## src/rtl/vending_fsm.sv

```systemverilog
// Four-drink vending controller.
// Collects coin credit in ACCEPT; on an armed drink selection either vends
// (shows change for one cycle in CHANGE) or refunds with an error pulse.
// total_money and error are registered; credit is visible at all times.
module vending_fsm #(
  parameter int unsigned PRICE_TEA    = 10,
  parameter int unsigned PRICE_COLA   = 15,
  parameter int unsigned PRICE_COFFEE = 20,
  parameter int unsigned PRICE_MILK   = 25
) (
  input  logic       clk,
  input  logic       reset,
  input  logic [7:0] coin,
  input  logic [2:0] drink_choose,
  output logic [7:0] total_money,
  output logic       error
);

  typedef enum logic [0:0] {StAccept, StChange} state_e;

  state_e     r_state, w_state_d;
  logic [7:0] r_credit, w_credit_d;
  logic [7:0] r_total, w_total_d;
  logic       r_error, w_error_d;
  logic       r_armed, w_armed_d;

  logic       w_coin_present;
  logic       w_coin_valid;
  logic [8:0] w_sum;
  logic       w_sum_ovf;
  logic       w_sel_drink;
  logic       w_sel_cancel;
  logic       w_sel_idle;
  logic [7:0] w_price;
  logic       w_afford;

  // A coin always takes priority over a selection in the same cycle.
  assign w_coin_present = (coin != 8'd0);
  assign w_coin_valid   = (coin == 8'd1) || (coin == 8'd5) || (coin == 8'd10) ||
                          (coin == 8'd50);
  assign w_sum          = {1'b0, r_credit} + {1'b0, coin};
  assign w_sum_ovf      = w_sum[8];

  // A selection is only acted upon once; returning to 0 re-arms it.
  assign w_sel_idle   = (drink_choose == 3'd0);
  assign w_sel_drink  = r_armed && (drink_choose >= 3'd1) && (drink_choose <= 3'd4);
  assign w_sel_cancel = r_armed && (drink_choose >= 3'd5);

  // Price lookup for the selected drink code.
  always_comb begin
    w_price = 8'd0;
    case (drink_choose)
      3'd1:    w_price = 8'(PRICE_TEA);
      3'd2:    w_price = 8'(PRICE_COLA);
      3'd3:    w_price = 8'(PRICE_COFFEE);
      3'd4:    w_price = 8'(PRICE_MILK);
      default: w_price = 8'd0;
    endcase
  end

  assign w_afford = (r_credit >= w_price);

  // State register.
  always_ff @(posedge clk or negedge reset) begin
    if (!reset) begin
      r_state <= StAccept;
    end else begin
      r_state <= w_state_d;
    end
  end

  // Next-state logic: a successful vend spends exactly one cycle in CHANGE.
  always_comb begin
    w_state_d = r_state;
    unique case (r_state)
      StAccept: begin
        if (!w_coin_present && w_sel_drink && w_afford) begin
          w_state_d = StChange;
        end
      end
      StChange: w_state_d = StAccept;
    endcase
  end

  // Next values for credit, displayed amount, error pulse and selection arm.
  always_comb begin
    w_credit_d = r_credit;
    w_total_d  = r_credit;
    w_error_d  = 1'b0;
    w_armed_d  = r_armed;
    unique case (r_state)
      StAccept: begin
        if (w_coin_present) begin
          // Selection in the same cycle stays armed for the next cycle.
          if (w_coin_valid && !w_sum_ovf) begin
            w_credit_d = w_sum[7:0];
            w_total_d  = w_sum[7:0];
          end else begin
            w_error_d  = 1'b1;
          end
        end else if (w_sel_drink) begin
          w_armed_d  = 1'b0;
          w_credit_d = 8'd0;
          if (w_afford) begin
            w_total_d = r_credit - w_price;
          end else begin
            w_total_d = 8'd0;
            w_error_d = 1'b1;
          end
        end else if (w_sel_cancel) begin
          w_armed_d  = 1'b0;
          w_credit_d = 8'd0;
          w_total_d  = 8'd0;
        end
      end
      StChange: begin
        // Change already paid out; coins and selections here are dropped.
        w_credit_d = 8'd0;
        w_total_d  = 8'd0;
      end
    endcase
    if (w_sel_idle) begin
      w_armed_d = 1'b1;
    end
  end

  // Datapath and registered outputs.
  always_ff @(posedge clk or negedge reset) begin
    if (!reset) begin
      r_credit <= 8'd0;
      r_total  <= 8'd0;
      r_error  <= 1'b0;
      r_armed  <= 1'b1;
    end else begin
      r_credit <= w_credit_d;
      r_total  <= w_total_d;
      r_error  <= w_error_d;
      r_armed  <= w_armed_d;
    end
  end

  assign total_money = r_total;
  assign error       = r_error;

endmodule

```

## config.mk

```make
export PLATFORM = asap7
export DESIGN_NAME = vending_fsm
export DESIGN_NICKNAME = d
export VERILOG_FILES = /design/src/rtl/vending_fsm.sv
export SDC_FILE = /design/constraint.sdc
export NUM_CORES = 1
export LEC_CHECK = 0
export BUFFER_PORTS_ARGS = -buffer_cell BUFx2_ASAP7_75t_R
export CORE_ASPECT_RATIO = 0.7
export CORE_UTILIZATION = 40
export CORNER = TC
export DETAILED_ROUTE_END_ITERATION = 16
export SLEW_MARGIN = 10
export SYNTH_ARGS = -nofsm -noshare
export SYNTH_HDL_FRONTEND = slang
export SYNTH_SLANG_ARGS = --single-unit
export TNS_END_PERCENT = 1
```

## constraint.sdc

```tcl
# times in ps, capacitances in fF
create_clock -name clk -period 480 [get_ports clk]
set_input_delay 24 -clock clk [delete_from_list [all_inputs] [get_ports clk]]
set_output_delay 24 -clock clk [all_outputs]
set_load 3 [all_outputs]
```

-- After elaboration in Yosys (flattened, before gate mapping)
Index checks and enable logic that the tools add are counted.
W data, S select, Z words.
- bits in registers: 19
- output and inout bits: 9
- word-level logic and storage cells: 59
- $add $sub $neg: 2
- $lt $le $gt $ge: 4
- eq/ne operators: 10
- mux-type cells: 22
- bitwise gates (word level): 1
- reductions and logical operators: 15
- operators with widths (operator ; number):
    $mux W8 ; 7
    $pmux W8 S2 ; 2
    $pmux W5 S4 ; 1
    $mux W1 ; 11
    $add A8 B8 Y9 ; 1
    $eq A8 B1 Y1 const B ; 1
    $eq A8 B3 Y1 const B ; 1
    $eq A8 B4 Y1 const B ; 1
    $eq A8 B6 Y1 const B ; 1
    $ge A8 B8 Y1 ; 1
    $reduce_bool A8 Y1 ; 1
    $sub A8 B8 Y8 ; 1
    $eq A3 B2 Y1 const B ; 2
    $logic_and A1 B1 Y1 ; 6
    $ne A2 B1 Y1 const B ; 2
    $eq A3 B1 Y1 const B ; 1
    $eq A3 B3 Y1 const B ; 1
    $ge A3 B1 Y1 const B ; 1
    $ge A3 B3 Y1 const B ; 1
    $le A3 B3 Y1 const B ; 1
    $logic_not A3 Y1 ; 1
    $logic_or A1 B1 Y1 ; 3
    $reduce_and A3 Y1 ; 1
    $reduce_bool A3 Y1 ; 1
    other kinds (3) ; 4

-- Depth between registers and ports, before layout
- word-level depth: 8
- depth in mapped cells: 12
- mapped depth without buffers: 12

-- Worst setup path before layout
Ideal clock, no wire load.
- path kind: register to register
- start: register r_credit[0]
- end: register r_credit[7]
- arrival: 362.9 ps
- required time: 460.9 ps
- slack: 97.9 ps
- cell stages (with the launch flop): 13
- buffers on the path: 0
- cell sequence: DFFASRHQNx1 > INVx1 > AND2x2 > FAx1 > INVx1 > FAx1 > INVx1 > MAJx2 > AO221x1 > AND2x2 > XNOR2x2 > OA211x2 > AO21x1
- longest elaborated chain between the ends: 6
- ends and longest elaborated chain (element ; line ; RTL):
    from (decl) ; 22 ; logic [7:0] r_credit, w_credit_d;
    from (signal assigned) ; 135 ; r_credit <= w_credit_d;
    $add A8 B8 Y9 * ; 41 ; assign w_sum = {1'b0, r_credit} + {1'b0, coin};
    $logic_not A1 Y1 ; 95 ; if (w_coin_valid && !w_sum_ovf) begin
    $logic_and A1 B1 Y1 ; 95 ;
    $mux W8 * ; -- ;
    $mux W8 * ; 93 ; if (w_coin_present) begin
    $pmux W8 S2 * ; 91 ; unique case (r_state)
    net w_credit_d[7] ; 22 ;
The timed path passes the listed nets; every way through them passes the cells marked *.
A chain may end at the register's enable or synchronous reset.

-- Worst setup path after layout
- start: register r_credit[0]
- end: register r_total[4], in the netlist total_money[4]
- longest elaborated chain between the ends: 6
- ends and longest elaborated chain (element ; line ; RTL):
    $add A8 B8 Y9 ; 41 ;
    $logic_not A1 Y1 ; 95 ;
    $logic_and A1 B1 Y1 ; 95 ;
    $mux W8 ; 95 ;
    $mux W8 * ; 93 ;
    $pmux W8 S2 * ; 91 ;
    net w_total_d[4] ; 23 ; logic [7:0] r_total, w_total_d;
    to (signal assigned) ; 136 ; r_total <= w_total_d;
    to (decl) ; 23 ;
Marked as above.

==> flow_summary_export.csv <==
group,metric,value,unit
synth,sequential_fraction_of_the_synthesis_area,27.8,%
route,avgRoutedWirePerCell,1.73,um
floorplanning,core_area,61.9,um2
outcome,outcome,"complete, no violations",
power,leakage,20.1,nW
cells_and_area,final_core_occ,47.4,%
synth,yosys.cell_types.count,40,
synth,ys_warn_count,1,
sta,final_hold_viol_count,0,
placed_design,place.detailed.hpwl,390,um
route,detail_route.wirelength,499,um
worst_setup_path,cp.arrival,442,ps
sta,timing.final.max_slew_violations,0,
route,route.vias.total,1922,
worst_setup_path,critPathSlowestCell,"DFFASRHQNx1",
route,routed_via_density,6.65,
clock_network,clockRootBuffer,"BUFx2",
worst_setup_path,cp_cell_sequence,"INVx1 > AND2x2 > FAx1 > NAND2x1 > AO221x1 > AO21x1 > AO32x2 > OR2x2 > AND4x2 > AO21x2",
synth,synthesis.area,25.9,um2
route,initialDrtViolationCount,68,
clock_network,clock_tree_from_tritoncts,"done",
sta,final.setup.tns,0,ps
floorplanning,ios,22,
placed_design,finalWeightedCongestion,0.516,
grt,grt.total_usage,6.25,%
worst_setup_path,critical_path.max_fanout,15,
clock_network,cts-buffers-inserted,3,
clock_network,worst_skew_pair.late_latency,48,ps
clock_network,cts_resized,0,
synth,post_synth_and_or_nand_nor_area_fraction,23.3,%
route,route.antenna.remaining_nets,0,
sta,grt_setup_unrepaired,"no",
cells_and_area,area_used_by_sequential_logic_in_the_layout,7.20,um2
grt,maximum_number_of_pins_on_one_net_before_global_route_repair,19,
synth,syn_avg_cell_area,0.128,um2
floorplanning,die_w,11.6,um
synth,synth_compound_gate_area_share,22.4,%
worst_setup_path,cp_data_required_time,514,ps
power,ir_worst_vdd,2.09,mV
floorplanning,start_util,41.9,%
sta,period_needed,408,ps
route,remaining_drc_errors,0,
cells_and_area,total_inserted_antenna_cells,0,
sta,slew_headroom,62.8,%
sta,timing.clock.skew,4.35,ps
grt,grt_first_pass_wirelength,824,um
synth,post_synth_xor_area_fraction,11.8,%
floorplanning,placementRows,24,
worst_setup_path,critical_path_buf_inv_count,1,
sta,min_period_over_period,85.0,%
synth,number_of_standard_cells_after_synthesis,202,
grt,grt_pass1_vias,1673,
sta,setup_ws,72.1,ps
worst_setup_path,ws_path_type,"reg -> reg",
cells_and_area,final.fill_count,354,
worst_setup_path,nature_of_the_critical_path_startpoint,"flop",
floorplanning,fp.dieArea,102,um2
sta,fmaxAchievable,2450,MHz
flow_run,number_of_maximum_capacitance_constraint_violations,0,
clock_network,clkSlewWorstSetupHoldPaths,35,ps
cells_and_area,multiInputGateArea,16.3,um2
cells_and_area,finalInstanceArea,29.4,um2
sta,finalSetupViolations,0,
cells_and_area,drive_above_1_share,38.2,%
worst_hold_path,hold_class,"in -> async",
cells_and_area,final_net_count,258,
synth,adder_and_majority_gate_portion_of_the_synthesized_area,5.40,%
sta,worstMarginPinSlew,119,ps
placed_design,place_worst_setup_slack,78.4,ps
placed_design,port-buffer-count,21,
route,drt_pre_antenna_iters,3,
power,power.total,0.272,mW
clock_network,clock_tree.htree_level_count,1,
worst_setup_path,critPathCaptureType,"flop",
cells_and_area,syn2layout_area_growth,13.3,%
worst_setup_path,worst_path_dominant_cell_family,"compound AO/OA/AOI/OAI gates",
grt,overflow,0,
worst_setup_path,timing.critical_path.slowest_cell_delay,77,ps
synth,yosys_register_bits,19,
placed_design,placed_cell_area,28.7,um2
clock_network,cts_sinks,19,
floorplanning,die_h,8.74,um
clock_network,maximum_number_of_buffers_from_clock_root_to_sink,2,
synth,largest_family_of_logic_cells_by_synthesized_area,"simple AND/OR/NAND/NOR gates",
power,power.density,9270,nW/um2
## synthesized netlist by cell type, drive strengths merged
cell	number	area, um2
INV	29	1.30
DFFASRHQN	19	7.20
AO21	18	1.60
XNOR2	11	1.78
NOR2	10	0.933
AND2	9	0.787
AND3	9	0.787
BUF	9	1.08
NAND2	9	0.846
OA21	8	0.816
OR2	8	0.700
OR3	8	0.700
XOR2	8	1.28
MAJ	6	0.787
AO32	5	0.598
AOI21	5	0.583
OA211	4	0.467
OAI21	4	0.467
OR4	4	0.408
AND4	3	0.321
AO221	3	0.437
FA	3	0.612
AO22	2	0.262
OR5	2	0.233
AO211	1	0.233
AO33	1	0.146
AOI221	1	0.204
NAND3	1	0.160
NOR3	1	0.160
TIEHI	1	0.0437
## worst reg2reg max path: stages (launching register included)
cell and delay [ps]:
DFFASRHQNx1 77, INVx1 26, AND2x2 28, FAx1 29
NAND2x1 27, AO221x1 30, AO21x1 25, AO32x2 60
OR2x2 36, AND4x2 38, AO21x2 19
## layout by cell type, fill, tap and decap left out, types with 2 or more instances in the layout
cell type and instances:
NOR2x1 9, AO221x1 3, NAND2x1 8, INVx1 28
OR5x1 2, MAJx2 6, AND4x1 2, OA211x2 4
OR3x1 8, AO22x1 2, AO21x2 2, OA21x2 8
OR4x1 4, OR2x2 8, OAI21x1 4, TIEHIx1 19
DFFASRHQNx1 19, AOI21x1 5, FAx1 3, BUFx2 28
XOR2x2 8, AO32x1 4, AND3x1 9, XNOR2x2 10
AND2x2 9, AO21x1 16
## metrics by stage
| step | hold slack, ps | cells |
|---|---|---|
| after floorplan | -2.67 | 220 |
| after global placement | 40.0 | 281 |
| after detailed placement | 39.9 | 281 |
| after CTS | 6.34 | 289 |
| after global routing | 7.41 | 289 |
| final | 7.20 | 289 |
## what timing repair did
action / in CTS / in global routing
setup buffers: 0 / 0
hold buffers: 4 / 0
hold endpoints to repair: 19 / 0
## where the power goes
group          internal, mW  switching, mW  leakage (nW)
clock                0.0152         0.0159         0.512
combinational        0.0901         0.0747          16.4
sequential           0.0597         0.0166          3.18
## layer usage
layer  GRT usage, %  share of wire [%]  routed length, um
M2             17.4                 48                238
M3             10.5                 41                204
M4             1.49                9.4                 47
M5             1.29                1.6                  8
M6                0                  0                  0
M7                0                  0                  0
## kinds of logic (layout without fill, tap and decap cells)
group                      count (synthesis)  after routing
and+or+nand+nor                           64             64
DFF                                       19             19
xor gates and xnor gates                  19             19
AOI/OAI and AO/OA                         52             52
other                                      1             19
adders and majority gates                  9              9
buffers and inverters                     38             59
## flip-flops by register name, indices dropped and copies added, names as in the netlist
signal	cells
r_credit	8
total_money	8
r_armed	1
error	1
r_state	1
## layout make-up
cell class                      instances  share of cell area, %
Multi-Input combinational cell        144                   55.5
Sequential cell                        19                   24.5
Timing Repair Buffer                   26                   6.50
Tap cell                               48                   4.76
Inverter                               29                   4.42
Tie cell                               19                   2.83
Clock buffer                            4                   1.44
## worst paths after layout
path | startpoint | endpoint | depth (start not counted) | slack, ps
setup / recovery | r_credit[0] | total_money[4] | 10 | 72
max in group asynchronous | reset | r_state | 5 | 404
min in group clk | coin[0] | r_credit[0] | 4 | 14
setup reg to reg | r_credit[0] | total_money[4] | 10 | 72
hold / removal | reset | r_armed | 4 | 7
hold reg to reg | r_armed | r_armed | 2 | 68
No activity file was read; power rests on OpenSTA's default activity.
